`config.mk`:
```
export PLATFORM = asap7
export DESIGN_NAME = uart_frame_tx
export DESIGN_NICKNAME = d
export VERILOG_FILES = /design/src/rtl/uart_frame_tx.sv
export SDC_FILE = /design/constraint.sdc
export NUM_CORES = 1
export LEC_CHECK = 0
export ABC_CLOCK_PERIOD_IN_PS = 415
export BUFFER_PORTS_ARGS = -buffer_cell BUFx2_ASAP7_75t_R
export CAP_MARGIN = 20
export CORE_UTILIZATION = 35
export CORNER = BC
export CTS_CLUSTER_SIZE = 8
export DETAILED_ROUTE_END_ITERATION = 12
export PLACE_DENSITY = 0.58
export SLEW_MARGIN = 20
export SYNTH_ARGS = -nofsm -noshare
export SYNTH_HDL_FRONTEND = slang
export SYNTH_SLANG_ARGS = --single-unit
```
`constraint.sdc`:
```
# times in ps, capacitances in fF
create_clock -name clk -period 415 [get_ports clk]
set_clock_uncertainty 20 [all_clocks]
set_input_delay 62.25 -clock clk [delete_from_list [all_inputs] [get_ports clk]]
set_output_delay 62.25 -clock clk [all_outputs]
set_load 3 [all_outputs]
```
`src/rtl/uart_frame_tx.sv`:
```
// uart_frame_tx: multi-byte UART transmitter.
// Takes one frame (up to NBYTES bytes + runtime length) over valid/ready and
// sends it as back-to-back 8-bit characters: start, 8 data LSB first,
// optional parity, STOP_BITS stop bits. txd is registered and idles high.
// Optional build macro: UART_CR_TERM_EN appends a 0x0D character to every frame.
module uart_frame_tx #(
  parameter int CLKS_PER_BIT = 1085,
  parameter int NBYTES       = 8,
  parameter int PARITY       = 0,
  parameter int STOP_BITS    = 1
) (
  input  logic                  clk,
  input  logic                  rst,
  input  logic [8*NBYTES-1:0]   frame_data,
  input  logic [4:0]            frame_len,
  input  logic                  frame_valid,
  output logic                  frame_ready,
  output logic                  busy,
  output logic                  done,
  output logic                  txd
);

  localparam int BW = (CLKS_PER_BIT > 2) ? $clog2(CLKS_PER_BIT) : 1;

  typedef enum logic [2:0] {S_IDLE, S_START, S_DATA, S_PARITY, S_STOP} state_t;

  // Latched frame: payload plus clamped length, frozen for the whole frame.
  typedef struct packed {
    logic [8*NBYTES-1:0] data;
    logic [4:0]          len;
  } frame_req_t;

  state_t     state_q, state_nxt;
  logic [BW-1:0] baud_q, baud_nxt;
  logic [2:0] bit_q, bit_nxt;     // data bit index, reused as stop-bit index
  logic [4:0] byte_q, byte_nxt;   // 5 bits so a 16-byte frame (+terminator) never wraps
  frame_req_t req_q;
  logic       txd_q, txd_nxt;
  logic       done_q, done_nxt;
  logic       load;
  logic [4:0] len_in;
  logic       bit_end;
  logic       last_char;
  logic [7:0] cur_byte;
  logic       par_bit;

  // Length 0 or beyond the buffer means "whole buffer".
  assign len_in = (frame_len == 5'd0 || frame_len > 5'(NBYTES)) ? 5'(NBYTES) : frame_len;

  assign bit_end = (baud_q == BW'(CLKS_PER_BIT - 1));

  // Character currently on the wire; byte 0 lives in the top bits.
  always_comb begin
    cur_byte = 8'h00;
    for (int i = 0; i < NBYTES; i++)
      if (byte_q == 5'(i)) cur_byte = req_q.data[8*(NBYTES-1-i) +: 8];
`ifdef UART_CR_TERM_EN
    if (byte_q == req_q.len) cur_byte = 8'h0D;
`endif
  end

`ifdef UART_CR_TERM_EN
  assign last_char = (byte_q == req_q.len);
`else
  assign last_char = (byte_q == req_q.len - 5'd1);
`endif

  // Odd parity inverts the XOR reduction so the total count of ones is odd.
  assign par_bit = (PARITY == 1) ? ~(^cur_byte) : (^cur_byte);

  // State, counters, buffer and registered line outputs.
  always_ff @(posedge clk or posedge rst) begin
    if (rst) begin
      state_q <= S_IDLE;
      baud_q  <= '0;
      bit_q   <= '0;
      byte_q  <= '0;
      req_q   <= '0;
      txd_q   <= 1'b1;
      done_q  <= 1'b0;
    end else begin
      state_q <= state_nxt;
      baud_q  <= baud_nxt;
      bit_q   <= bit_nxt;
      byte_q  <= byte_nxt;
      txd_q   <= txd_nxt;
      done_q  <= done_nxt;
      if (load) req_q <= '{data: frame_data, len: len_in};
    end
  end

  // Next state; txd_nxt is the level of the bit that starts on this edge,
  // which keeps txd a pure register with no output decode.
  always_comb begin
    state_nxt = state_q;
    baud_nxt  = (state_q == S_IDLE || bit_end) ? '0 : baud_q + BW'(1);
    bit_nxt   = bit_q;
    byte_nxt  = byte_q;
    txd_nxt   = txd_q;
    done_nxt  = 1'b0;
    load      = 1'b0;
    case (state_q)
      S_IDLE: begin
        txd_nxt = 1'b1;
        if (frame_valid) begin
          load      = 1'b1;
          state_nxt = S_START;
          byte_nxt  = '0;
          txd_nxt   = 1'b0;
        end
      end
      S_START: begin
        if (bit_end) begin
          state_nxt = S_DATA;
          bit_nxt   = '0;
          txd_nxt   = cur_byte[0];
        end
      end
      S_DATA: begin
        if (bit_end) begin
          if (bit_q == 3'd7) begin
            bit_nxt = '0;
            if (PARITY != 0) begin
              state_nxt = S_PARITY;
              txd_nxt   = par_bit;
            end else begin
              state_nxt = S_STOP;
              txd_nxt   = 1'b1;
            end
          end else begin
            bit_nxt = bit_q + 3'd1;
            txd_nxt = cur_byte[bit_q + 3'd1];
          end
        end
      end
      S_PARITY: begin
        if (bit_end) begin
          state_nxt = S_STOP;
          bit_nxt   = '0;
          txd_nxt   = 1'b1;
        end
      end
      S_STOP: begin
        if (bit_end) begin
          if (bit_q == 3'(STOP_BITS - 1)) begin
            bit_nxt = '0;
            if (last_char) begin
              state_nxt = S_IDLE;
              done_nxt  = 1'b1;
              txd_nxt   = 1'b1;
            end else begin
              state_nxt = S_START;
              byte_nxt  = byte_q + 5'd1;
              txd_nxt   = 1'b0;
            end
          end else begin
            bit_nxt = bit_q + 3'd1;
          end
        end
      end
      default: state_nxt = S_IDLE;
    endcase
  end

  assign frame_ready = (state_q == S_IDLE);
  assign busy        = (state_q != S_IDLE);
  assign done        = done_q;
  assign txd         = txd_q;

endmodule

```
* Yosys cells after proc, flatten, opt, wreduce, memory -nomap -nowiden
Cells that the tools add are included.
Operators by class: order comparisons 2, equality and inequality tests 23, $add $sub $neg 4, multiplexer cells 46, reduce and logical (&&, ||, !) cells 15
Operators by type and width (count):
- $mux 8 | 8
- $mux 3 | 12
- $mux 5 | 5
- $eq 5x3->1 const B | 4
- $ne 2x2->1 const B | 8
- $mux 1 | 15
- $pmux 3 s5 | 1
- $add 11x1->11 const B | 1
- $eq 11x11->1 const B | 1
- $mux 11 | 1
- $eq 5x2->1 const B | 2
- $logic_not 5->1 | 2
- $pmux 5 s2 | 1
- $pmux 3 s3 | 1
- $reduce_and 7->1 | 1
- $eq 3x2->1 const B | 2
- $eq 3x3->1 const B | 2
- $logic_not 3->1 | 2
- $reduce_and 6->1 | 1
- $reduce_bool 3->1 | 2
- $add 5x1->5 const B | 1
- $eq 5x1->1 const B | 1
- $eq 5x5->1 | 1
- $gt 5x4->1 const B | 1
- other kinds (13) | 14
Word-level totals: register bits after elaboration 93, input port bits 72

* Depth between registers and ports, before layout
Gate-level depths: netlist of run 1.
depth after elaboration 14, gate-level depth with buffers 9

* Least setup slack after synthesis of run 1
No wires, ideal clock.
path kind reg2reg, start point register baud_q[2], end point register baud_q[10], path slack 158.6 ps, path buffers 0, arrival time 221.8 ps, setup time 14.6 ps, clock period less this slack 256.4 ps, stages on the path, launching flop included 8, path through DFFASRHQNx1 OR4x1 OR3x1 OR2x2 OR3x1 OR2x2 XOR2x2 AND2x4
Between the ends: word-level cells in the longest chain between the ends 3
RTL lines:
- start: declaration | line 34 | logic [BW-1:0] baud_q, baud_nxt;
- start signal: assignment | line 83 | baud_q <= baud_nxt;
- parallel branches: the longest is 2 deep, another holds $add 11x1->11
- $mux 11 * | line 96 | baud_nxt = (state_q == S_IDLE || bit_end) ? '0 : baud_q + BW'(1);
- named net baud_nxt[10] | line 34
Mark *: on every way through the listed nets, which the timed path passes. A chain may end at the register's enable or synchronous reset.

* Final worst setup path of run 1
start point register state_q[1], end point register req_q[22] (netlist name)
Between the ends: word-level cells in the longest chain between the ends 2
RTL lines:
- start: declaration | line 33 | state_t state_q, state_nxt;
- start signal: assignment | line 82 | state_q <= state_nxt;
- $logic_not 3->1 | line 102 | case (state_q)
- $mux 1 | line 102
- end signal: assignment | line 88 | if (load) req_q <= '{data: frame_data, len: len_in};
- end: declaration | line 37 | frame_req_t req_q;
No other way between the ends.

==> results of run 1 <==
[final cells by class]
| class | count | area [um2] |
|---|---|---|
| tie cells | 92 | 4.02 |
| flip-flops and latches | 92 | 34.9 |
| fillers | 1028 | 117 |
| clock inverters | 4 | 0.379 |
| multi-input cells | 323 | 33.2 |
| inverters | 25 | 1.11 |
| well taps | 104 | 3.03 |
| repair buffers | 80 | 6.02 |
| clock buffers | 11 | 1.33 |
[cells in the final DEF (no fill, tap or decap), types with 2 or more instances in the layout]
cell	n
AND2x2	11
AND3x1	23
AND4x1	6
AND5x1	4
AO21x1	20
AO22x1	4
AO32x1	3
AOI21x1	6
BUFx2	75
BUFx3	3
BUFx4	9
BUFx6f	2
DFFASRHQNx1	92
INVx1	24
INVx5	3
NAND2x1	72
NAND2x2	2
NAND3x1	2
NOR2x1	21
OA211x2	6
OA21x2	65
OA222x2	3
OA22x2	5
OAI21x1	8
OAI22x1	19
OR2x2	5
OR3x1	15
OR4x1	9
OR5x1	3
TIEHIx1	92
XNOR2x2	3
XOR2x2	4
[metrics by stage]
step	util, %	setup slack [ps]	instance area (um2)
global route	41.8	112	84.0
CTS	41.8	129	84.0
global placement	40.9	137	82.2
detailed placement	40.9	132	82.2
floorplan	-	91.9	76.0
finish	41.8	124	84.0
[sequential cells by signal, summed over array words and instances (netlist names)]
register / flops
state_q: 3
bit_q: 3
req_q: 68
txd: 1
done: 1
baud_q: 11
byte_q: 5
[tightest hold or removal path: cells and delay by family]
| family | cells | cell delay [ps] |
|---|---|---|
| AO/OA/AOI/OAI | 1 | 6 |
| buffers and inverters | 1 | 11 |
| AND/OR/NAND/NOR | 1 | 7 |
[path summary, 6_finish.rpt]
kind                       slack [ps]  depth (start not counted)                   start                    end
max                               124                          5  state_q[1]$_DFFE_PP0P_  req_q[22]$_DFFE_PP0P_
min                                 3                          3          frame_data[18]  req_q[23]$_DFFE_PP0P_
max reg2reg                       124                          5  state_q[1]$_DFFE_PP0P_  req_q[22]$_DFFE_PP0P_
min reg2reg                        22                          1   req_q[43]$_DFFE_PP0P_  req_q[43]$_DFFE_PP0P_
max in group asynchronous         263                          3                     rst  req_q[47]$_DFFE_PP0P_
min in group asynchronous          27                          2                     rst   req_q[9]$_DFFE_PP0P_
[power by group]
group | switching [mW] | leakage, nW | total (mW) | internal, mW
Combinational | 0.0197 | 35.3 | 0.0320 | 0.0122
Clock | 0.120 | 1.36 | 0.206 | 0.0863
Sequential | 0 | 11.3 | 0.259 | 0.259
Total | 0.139 | 48.0 | 0.497 | 0.358
[per-layer routing]
| metal | global-route usage, % | vias up | wire, um |
|---|---|---|---|
| M1 | - | 1855 | - |
| M2 | 16.6 | 2853 | 614 |
| M3 | 14.2 | 260 | 755 |
| M4 | 2.06 | 52 | 113 |
| M5 | 2.28 | 0 | 52 |
| M6 | 0 | 0 | 0 |
| M7 | 0 | - | 0 |
[cells by family (layout without fill, tap and decap cells)]
family,count (synthesis),count (layout),synth area share [%]
AND/OR/NAND/NOR,175,175,22.3
buffers and inverters,59,120,5.47
flip-flops,92,92,48.5
AO/OA/AOI/OAI,141,141,22.1
XOR/XNOR,7,7,1.56
other,1,92,0.0608
==> results.md, run 1 <==
* Status: finished, final reports clean
* Wirelength, routed at 1.54 mm
* Startpoint Class: register
* Post-synth top cells: DFFASRHQNx1 (92), NAND2x1 (73), OA21x2 (65)
* Clk slew on worst S/H paths at 21 ps
* Largest net degree at the start of global routing at 47
* Root buf cell: BUFx4
* I/O Pins at 76
* Avg Cell Area, Syn at 0.152 um2
* Maximum fanout along the worst path at 39
* Fin. Hold Viols at 0
* CTS Sinks at 92
* Die Span X at 16.3 um
* Sequential area share after synthesis at 48.5%
* Area delta synth->final at 16.6%
* Dominant cell type by area after synthesis: DFFASRHQNx1
* Final #Nets at between 600 and 700
* Crit path max-delay family: simple AND/OR/NAND/NOR gates
* First-pass GRT wire length at ~2.4 mm
* First-pass DRT Iterations at 3
* Unrepaired setup endpoints after global routing: false
* Synth warn at 1
* Final Max Slew Viols at 0
* Synthesized flop and latch total at 92
* Site row count at between 50 and 60
* Setup violators final at 0
* Placed insts at 716
* # diodes at 0
* CP max stage delay at 69 ps
* Top area cells in the synthesized netlist: DFFASRHQNx1 (48%), OA21x2 (9.2%), NAND2x1 (8.9%), OAI22x1 (3.8%), AND3x1 (2.8%)
* Die area at 267 um2
* Fin crit share at 70.1%
* DP HPWL at 1.13 mm
* Die span in y at 16.3 um
* Fraction of registers with async set/reset at 100%
* Max-cap violations at 0
* Period minus WS final at 291 ps
* Netlist cell types at 35
* Mapped cell area at 72.0 um2
* Pwr dens at roughly 5900 nW/um2
* Worst Setup Path Type: reg2reg
* Tightest Hold Check Type: in2reg
* WP buf/inv at 1
* Hold_buf cts at 0
* Total track usage at 7.18%
* Slowest cell on crit path: DFFASRHQNx1
* Vias at 5020
* Max Root-Sink Buffers at 2
* Slew margin rel. at 52.3%
* Routability cong. at 0.554
* Crit-path cells: AND3x1 -> NAND2x2 -> BUFx6f -> NAND2x1 -> OA21x2
* Most used DFF post-synth: DFFASRHQNx1
* Highest Clock Rate at 3440 MHz
* First DRT Iteration DRCs at 122
* Non-Filler Instances at 731
* Clock Latency Late Sink at roughly 50 ps
* CTS H-tree lvls at 3
* Residual DRC at 0
* TNS Setup at 0 ps
* Avg Vias per Cell at 6.87
* Most common cell in the synthesized netlist: DFFASRHQNx1
* Grt ovf at 0
* Total CTS buffers at 9
* Core ar. at 201 um2
* Port buffer count at 75
* Peak supply drop at between 0.0015 and 0.002 V
* Antenna viol nets, final at 0
* Static leakage at 48.0 nW
* WHS at 3.16 ps
* Initial core utilization at between 30% and 40%
* Critical Path RT at ~430 ps
* Worst EP arrival at between 300 and 400 ps
* Share of layout cells above drive strength 1 at 32.1%
* Post-CTS Setup Bufs at 0
* Synth Instances at around 480
* Total Power at ~500 uW
* Synth top area share at 48.5%
* WL/cell at 2.10 um
* Vias in the first global route at 4811
* Worst slew pin tran at ~150 ps
* CTS tree: built
* Critical path endpoint category: register
* Cts repair resizes at 0
Power figures use the tool's default switching activity.
==> run 2, diff against run 1 <==
--- a/config.mk
+++ b/config.mk
@@ -5,7 +5,7 @@
 export SDC_FILE = /design/constraint.sdc
 export NUM_CORES = 1
 export LEC_CHECK = 0
-export ABC_CLOCK_PERIOD_IN_PS = 415
+export ABC_CLOCK_PERIOD_IN_PS = 290
 export BUFFER_PORTS_ARGS = -buffer_cell BUFx2_ASAP7_75t_R
 export CAP_MARGIN = 20
 export CORE_UTILIZATION = 35
==> constraint.sdc (replaced) <==
# times in ps, capacitances in fF
create_clock -name clk -period 290 [get_ports clk]
set_clock_uncertainty 20 [all_clocks]
set_input_delay 43.5 -clock clk [delete_from_list [all_inputs] [get_ports clk]]
set_output_delay 43.5 -clock clk [all_outputs]
set_load 3 [all_outputs]
==> run 2 against run 1 <==
  * Final cell count grew 20%
  * Hold slack lost 0.094 ps
  * Combinational power grew to 2.6 times the previous value
  * Worst setup slack lost 110 ps
  * Sequential power grew 43%
  * Critical endpoint is now txd$_DFFE_PP1P_
==> results.md, run 2 (same netlist as run 1, synthesis figures left out) <==
* Status: finished, final reports clean (unchanged)
* Static leakage at 55.5 nW (was 48.0 nW)
* Total Power at 758 uW (was 497 uW)
* Core Util, Final at 47.1% (was 41.8%)
* Largest net degree at the start of global routing at 50 (was 47)
* Residual DRC at 0 (unchanged)
* Max Root-Sink Buffers at 2 (unchanged)
* Total track usage at 7.56% (was 7.18%)
* Root buf cell: BUFx4 (unchanged)
* CTS Sinks at 92 (unchanged)
* Worst setup margin at 16.4 ps (was 124 ps)
* Routability cong. at 0.551 (was 0.554)
* Hold depth at 3 (unchanged)
* Worst slew pin tran at 103 ps (was 153 ps)
* First-pass DRT Iterations at 2 (was 3)
* Highest Clock Rate at 3660 MHz (was 3440 MHz)
* Max-cap violations at 0 (unchanged)
* R2R Setup Slk at 16 ps (was 124 ps)
* WHS at 3.07 ps (was 3.16 ps)
* Final #Nets at 838 (was 695)
* Die area at 267 um2 (unchanged)
* Critical Path RT at 316 ps (was 431 ps)
* Antenna viol nets, final at 0 (unchanged)
* Worst r2r src: byte_q[4]$_DFFE_PP0P_ (was state_q[1]$_DFFE_PP0P_)
* Avg Vias per Cell at 6.41 (was 6.87)
* Maximum fanout along the worst path at 8 (was 39)
* Tightest Hold Check Type: in2reg (unchanged)
* Pwr dens at 8010 nW/um2 (was 5920 nW/um2)
* WL/cell at 1.82 um (was 2.10 um)
* Area delta synth->final at 31.6% (was 16.6%)
* # diodes at 0 (unchanged)
* Fin crit share at 94.3% (was 70.1%)
* Clock Latency Late Sink at 49 ps (was 50 ps)
* Largest register FFs at 68 (unchanged)
* Largest regs: req_q x68, baud_q x11, byte_q x5 (unchanged)
* DP HPWL at 1.17 mm (was 1.13 mm)
* Fin. Hold Viols at 0 (unchanged)
* Port buffer count at 75 (unchanged)
* Most frequent cells in the layout: BUFx2 (208), DFFASRHQNx1 (92), TIEHIx1 (92) (was DFFASRHQNx1 (92), TIEHIx1 (92), BUFx2 (75))
* # fillers at 1007 (was 1028)
* Site row count at 52 (unchanged)
* Period minus WS final at 274 ps (was 291 ps)
* Worst Setup Path Type: reg2reg (unchanged)
* DRT M2 WL at 622 um (was 614 um)
* Grt ovf at 0 (unchanged)
* CTS H-tree lvls at 3 (unchanged)
* Hold path startpoint: frame_valid (was frame_data[18])
* Non-Filler Instances at 875 (was 731)
* DR WL M4 at 112 um (was 113 um)
* Die span in y at 16.3 um (unchanged)
* Reg2Reg Depth at 7 (was 5)
* Core ar. at 201 um2 (unchanged)
* Die Span X at 16.3 um (unchanged)
* First-pass GRT wire length at 2.62 mm (was 2.45 mm)
* Total CTS buffers at 9 (unchanged)
* First DRT Iteration DRCs at 99 (was 122)
* Slew margin rel. at 67.7% (was 52.3%)
* Peak supply drop at 0.00361 V (was 0.00177 V)
* Final Cell Area at 94.7 um2 (was 84.0 um2)
* Cts repair resizes at 0 (unchanged)
* Register name with the most flops: req_q (unchanged)
* Critical path endpoint category: register (unchanged)
* Worst reg2reg endpoint: txd$_DFFE_PP1P_ (was req_q[22]$_DFFE_PP0P_)
* Initial core utilization at 35.8% (unchanged)
* Placed inst area at 83.4 um2 (was 82.2 um2)
* I/O Pins at 76 (unchanged)
* Wirelength, routed at 1.59 mm (was 1.54 mm)
* Final Max Slew Viols at 0 (unchanged)
* Startpoint Class: register (unchanged)
* Hold path endpoint: req_q[6]$_DFFE_PP0P_ (was req_q[23]$_DFFE_PP0P_)
* TNS Setup at 0 ps (unchanged)
* DP Worst Slack at 20.6 ps (was 132 ps)
* Vias in the first global route at 5388 (was 4811)
* CTS tree: built (unchanged)
* DR WL M3 at 807 um (was 755 um)
* Commonest non-fill, non-tap cell in the layout: BUFx2
* Placed insts at 728 (was 716)
* Clk slew on worst S/H paths at 20 ps (was 21 ps)
* Share of layout cells above drive strength 1 at 44.7% (was 32.1%)
* Worst EP arrival at 300 ps (was 307 ps)
* Setup violators final at 0 (unchanged)
* Vias at 5612 (was 5020)
* Unrepaired setup endpoints after global routing: false (unchanged)
==> run 2: worst max-delay path by stage <==
stage / from / end / slack (ps) / cells past startpoint
finish: byte_q[4]$_DFFE_PP0P_ / txd$_DFFE_PP1P_ / 16 / 7
global route: byte_q[4]$_DFFE_PP0P_ / txd$_DFFE_PP1P_ / 12 / 7
CTS: byte_q[4]$_DFFE_PP0P_ / txd$_DFFE_PP1P_ / 18 / 7
detailed placement: byte_q[4]$_DFFE_PP0P_ / txd$_DFFE_PP1P_ / 21 / 7
global placement: byte_q[4]$_DFFE_PP0P_ / txd$_DFFE_PP1P_ / 23 / 7
floorplan: baud_q[2]$_DFF_PP0_ / baud_q[10]$_DFF_PP0_ / 34 / 7
==> run 2: layout make-up <==
cell class                 count  area [um2]  area share (%)
inverter                      25        1.11            1.17
clock inverter                 2       0.175           0.185
sequential                    92        34.9            36.8
timing repair buffer         223        16.7            17.6
multi-input combinational    323        33.2            35.0
tie                           92        4.02            4.25
tap                          104        3.03            3.20
clock buffer                  14        1.65            1.74
==> run 2: power by group <==
part           internal (mW)  switching, mW
logic                 0.0470         0.0372
registers              0.371              0
clock network          0.142          0.162
total                  0.559          0.199
==> run 2: layer usage <==
layer / vias up / track usage, % / share of wire, %
M1: 2142 / - / -
M6: 0 / 0 / 0
M2: 3112 / 17.1 / 39
M4: 52 / 2.07 / 7.0
M7: - / 0 / 0
M5: 0 / 2.34 / 3.2
M3: 306 / 15.4 / 51
==> run 2: timing repair <==
item	CTS	global route
endpoints found under the hold margin	94	0
setup buffers	0	0
hold buffers	131	0
==> run 2: critical path, cell delays in order (launching register included) <==
cell         delay, ps
DFFASRHQNx1         65
NAND3x1             32
OR3x1               40
OA222x2             37
AND3x1              20
NOR2x1               9
OR5x1               30
AO21x1              16
==> run 3, diff against run 2 <==
--- a/config.mk
+++ b/config.mk
@@ -5,6 +5,7 @@
 export SDC_FILE = /design/constraint.sdc
 export NUM_CORES = 1
 export LEC_CHECK = 0
+export ABC_AREA = 1
 export ABC_CLOCK_PERIOD_IN_PS = 290
 export BUFFER_PORTS_ARGS = -buffer_cell BUFx2_ASAP7_75t_R
 export CAP_MARGIN = 20
@@ -12,7 +13,7 @@
 export CORNER = BC
 export CTS_CLUSTER_SIZE = 8
 export DETAILED_ROUTE_END_ITERATION = 12
-export PLACE_DENSITY = 0.58
+export PLACE_DENSITY = 0.57
 export SLEW_MARGIN = 20
 export SYNTH_ARGS = -nofsm -noshare
 export SYNTH_HDL_FRONTEND = slang
==> run 3 against run 2 <==
  * Global-route usage grew 0.075 points
  * Non-clock buffer count is 48 lower
  * Synthesized cell count increased by 25%
  * Sequential power grew 130%
  * Register-to-register slack improved by 9 ps
  * Core utilization decreased by 2.9 points
  * Maximum frequency decreased by 2.8%
  * Highest routed layer unchanged
==> results.md, run 3 <==
* CP max stage delay at 65 ps (about the same)
* Maximum fanout along the worst path at 48 (was 8)
* Synth top area share at 43.7% (was 48.5%)
* Final Max Slew Viols at 0 (unchanged)
* Worst setup margin at 8.44 ps (was 16.4 ps)
* Die area at 292 um2 (was 267 um2)
* Status: finished, final reports clean (unchanged)
* Critical path endpoint category: output port (was register)
* Most common cell in the synthesized netlist: DFFASRHQNx1 (unchanged)
* Placed insts at 852 (was 728)
* CTS Sinks at 92 (unchanged)
* Clock Latency Late Sink at 50 ps (was 49 ps)
* Largest register FFs at 68 (unchanged)
* Initial core utilization at 35.6% (was 35.8%)
* Compound-Gate Fraction of Synth Area at 16.5% (was 22.1%)
* Cts repair resizes at 0 (unchanged)
* Avg Cell Area, Syn at 0.134 um2 (was 0.152 um2)
* Non-Filler Instances at 956 (was 875)
* Largest family of logic cells by synthesized area: simple AND/OR/NAND/NOR gates (unchanged)
* Total track usage at 7.64% (was 7.56%)
* Setup violators final at 0 (unchanged)
* I/O Pins at 76 (unchanged)
* Crit-path cells: AND3x1 -> BUFx6f -> BUFx2 (was NAND3x1 -> OR3x1 -> OA222x2 -> AND3x1 -> NOR2x1 -> OR5x1 -> AO21x1)
* Pwr dens at 22800 nW/um2 (was 8010 nW/um2)
* Max Root-Sink Buffers at 2 (unchanged)
* Clock power frac at 11.8% (was 40.0%)
* Unrepaired setup endpoints after global routing: false (unchanged)
* CTS H-tree lvls at 3 (unchanged)
* Core ar. at 224 um2 (was 201 um2)
* Max-cap violations at 0 (unchanged)
* Worst slew pin tran at 136 ps (was 103 ps)
* Wirelength, routed at 1.78 mm (was 1.59 mm)
* Fin. Hold Viols at 0 (unchanged)
* DP HPWL at 1.34 mm (was 1.17 mm)
* Largest net degree at the start of global routing at 49 (was 50)
* Most used DFF post-synth: DFFASRHQNx1 (unchanged)
* First-pass DRT Iterations at 4 (was 2)
* Slowest cell on crit path: DFFASRHQNx1 (unchanged)
* WP buf/inv at 2 (was 0)
* TNS Setup at 0 ps (unchanged)
* Peak supply drop at 0.00758 V (was 0.00361 V)
* Netlist cell types at 36 (was 35)
* Simple-gate share of the synthesized area at 30.0% (was 22.3%)
* Port buffer count at 75 (unchanged)
* Crit path max-delay family: flip-flops (was simple AND/OR/NAND/NOR gates)
* Comb power frac at 50.6% (was 11.1%)
* Top area cells in the synthesized netlist: DFFASRHQNx1 (44%), AO21x1 (9.0%), AND3x1 (8.2%), NOR2x1 (6.3%), NAND2x1 (5.4%) (was DFFASRHQNx1 (48%), OA21x2 (9.2%), NAND2x1 (8.9%), OAI22x1 (3.8%), AND3x1 (2.8%))
* Area delta synth->final at 24.1% (was 31.6%)
* Highest Clock Rate at 3550 MHz (was 3660 MHz)
* Vias at 6051 (was 5612)
* # diodes at 0 (unchanged)
* Vias in the first global route at 5756 (was 5388)
* Post-synthesis xor/xnor area fraction at 1.02% (was 1.56%)
* Synthesized flop and latch total at 92 (unchanged)
* Grt ovf at 0 (unchanged)
* Sw Share at 43.2% (was 26.3%)
* Critical Path RT at 227 ps (was 316 ps)
* Tightest Hold Check Type: in2reg (unchanged)
* DRT M2 WL at 740 um (was 622 um)
* Post-CTS Setup Bufs at 0 (unchanged)
* Die span in y at 17.1 um (was 16.3 um)
* Slew margin rel. at 57.5% (was 67.7%)
* Fraction of registers with async set/reset at 100% (unchanged)
* Most frequent cells in the layout: BUFx2 (165), DFFASRHQNx1 (92), TIEHIx1 (92) (was BUFx2 (208), DFFASRHQNx1 (92), TIEHIx1 (92))
* Register name with the most flops: req_q (unchanged)
* Antenna viol nets, final at 0 (unchanged)
* Final #Nets at 913 (was 838)
* Adder-cell share of the synthesized area at 0% (unchanged)
* Residual DRC at 0 (unchanged)
* CTS tree: built (unchanged)
* Root buf cell: BUFx4 (unchanged)
* DR WL M3 at 852 um (was 807 um)
* Mapped cell area at 79.7 um2 (was 72.0 um2)
* NetSw at 972 uW (was 199 uW)
* Synth Instances at 593 (was 475)
* DR WL M4 at 137 um (was 112 um)
* Fin crit share at 97.1% (was 94.3%)
* Worst Setup Path Type: reg2out (was reg2reg)
* First-pass GRT wire length at 2.84 mm (was 2.62 mm)
* Clk slew on worst S/H paths at 21 ps (was 20 ps)
* Sequential share of power at 37.6% (was 48.9%)
* Share of layout cells above drive strength 1 at 27.8% (was 44.7%)
* DP Worst Slack at 27.7 ps (was 20.6 ps)
* Avg Vias per Cell at 6.33 (was 6.41)
* WL/cell at 1.86 um (was 1.82 um)
* Commonest non-fill, non-tap cell in the layout: BUFx2 (unchanged)
* Largest regs: req_q x68, baud_q x11, byte_q x5 (unchanged)
* Total CTS buffers at 9 (unchanged)
* Startpoint Class: register (unchanged)
* Die Span X at 17.1 um (was 16.3 um)
* Post-synth top cells: DFFASRHQNx1 (92), INVx1 (85), AO21x1 (82) (was DFFASRHQNx1 (92), NAND2x1 (73), OA21x2 (65))
* Site row count at 55 (was 52)
* First DRT Iteration DRCs at 129 (was 99)
* Internal power at 1.28 mW (was 559 uW)
* Period minus WS final at 282 ps (was 274 ps)
* Routability cong. at 0.552 (was 0.551)
* Dominant cell type by area after synthesis: DFFASRHQNx1 (unchanged)
* Worst EP arrival at 218 ps (was 300 ps)
* Synth warn at 1 (unchanged)
* Static leakage at 48.0 nW (was 55.5 nW)
* Sequential area share after synthesis at 43.7% (was 48.5%)
==> run 3: cell types whose count changed after synthesis, sizes merged, moves of 7 or more <==
cell   change
NAND3     +16
AOI21      +7
NOR2      +41
OAI21      +8
INV       +67
NAND2     -22
OR3       -13
NOR3       +8
AND3      +53
OAI22     -19
OA21      -57
AO21      +63
==> run 3: routing by layer <==
layer | vias to the layer above | global-route usage, % | part of all wire (%)
M7 | - | 0 | 0
M6 | 0 | 0 | 0
M5 | 0 | 1.72 | 2.5
M4 | 50 | 1.90 | 7.7
M3 | 322 | 14.8 | 48
M2 | 3345 | 19.0 | 42
M1 | 2334 | - | -
==> run 3: worst paths after layout <==
path | start | end | slack, ps | cells after the start
min in group asynchronous | rst | req_q[25]$_DFFE_PP0P_ | 4 | 3
worst min-delay path | frame_len[3] | req_q[3]$_DFFE_PP0P_ | 4 | 4
worst max-delay path | state_q[1]$_DFFE_PP0P_ | frame_ready | 8 | 3
worst max register to register | byte_q[3]$_DFFE_PP0P_ | txd$_DFFE_PP1P_ | 26 | 10
max in group asynchronous | rst | req_q[46]$_DFFE_PP0P_ | 165 | 4
worst min register to register | req_q[3]$_DFFE_PP0P_ | req_q[3]$_DFFE_PP0P_ | 25 | 1
==> run 3: area by class of cell <==
type                    instances  area (um2)
clock buffers                  11        1.06
clock inverters                 5       0.437
fillers                      1129         125
inverters                      92        4.21
multi-input cells             379        37.9
flip-flops and latches         92        34.9
well taps                     110        3.21
tie cells                      92        4.02
repair buffers                175        13.2
==> run 3: per-stage QoR <==
step                instance area (um2)  hold WS, ps  total power [mW]  util [%]
floorplan                          83.7         21.7              1.84         -
global placement                   91.0         24.7              1.97      40.7
CTS                                98.9         1.30              2.26      44.2
detailed placement                 91.0         25.5              1.97      40.7
finish                             98.9         3.54              2.25      44.2
global route                       98.9        0.888              2.34      44.2
==> run 3: logic make-up after synthesis <==
family / Yosys count
flops: 92
other cells: 1
compound gates: 131
buf+inv: 121
xor+xnor: 5
simple gates: 243
==> run 3: repair_timing <==
item	in CTS	in global routing
hold endpoints to repair	74	0
hold buffers	88	0
setup endpoints to repair	0	0
==> run 3: power groups by stage <==
stage / Clock [mW] / Sequential, mW / Combinational, mW
6_report: 0.266 / 0.847 / 1.14
3_3_place_gp: 0 / 0.861 / 1.10
4_1_cts: 0.271 / 0.849 / 1.14
2_1_floorplan: 0 / 0.819 / 1.02
3_5_place_dp: 0 / 0.862 / 1.11
5_1_grt: 0.284 / 0.859 / 1.20
==> run 3: tightest hold or removal path: cells and delay by family <==
| kind | cells | cell delay (ps) |
|---|---|---|
| buf+inv | 2 | 16 |
| simple gates | 1 | 21 |
| compound gates | 1 | 6 |
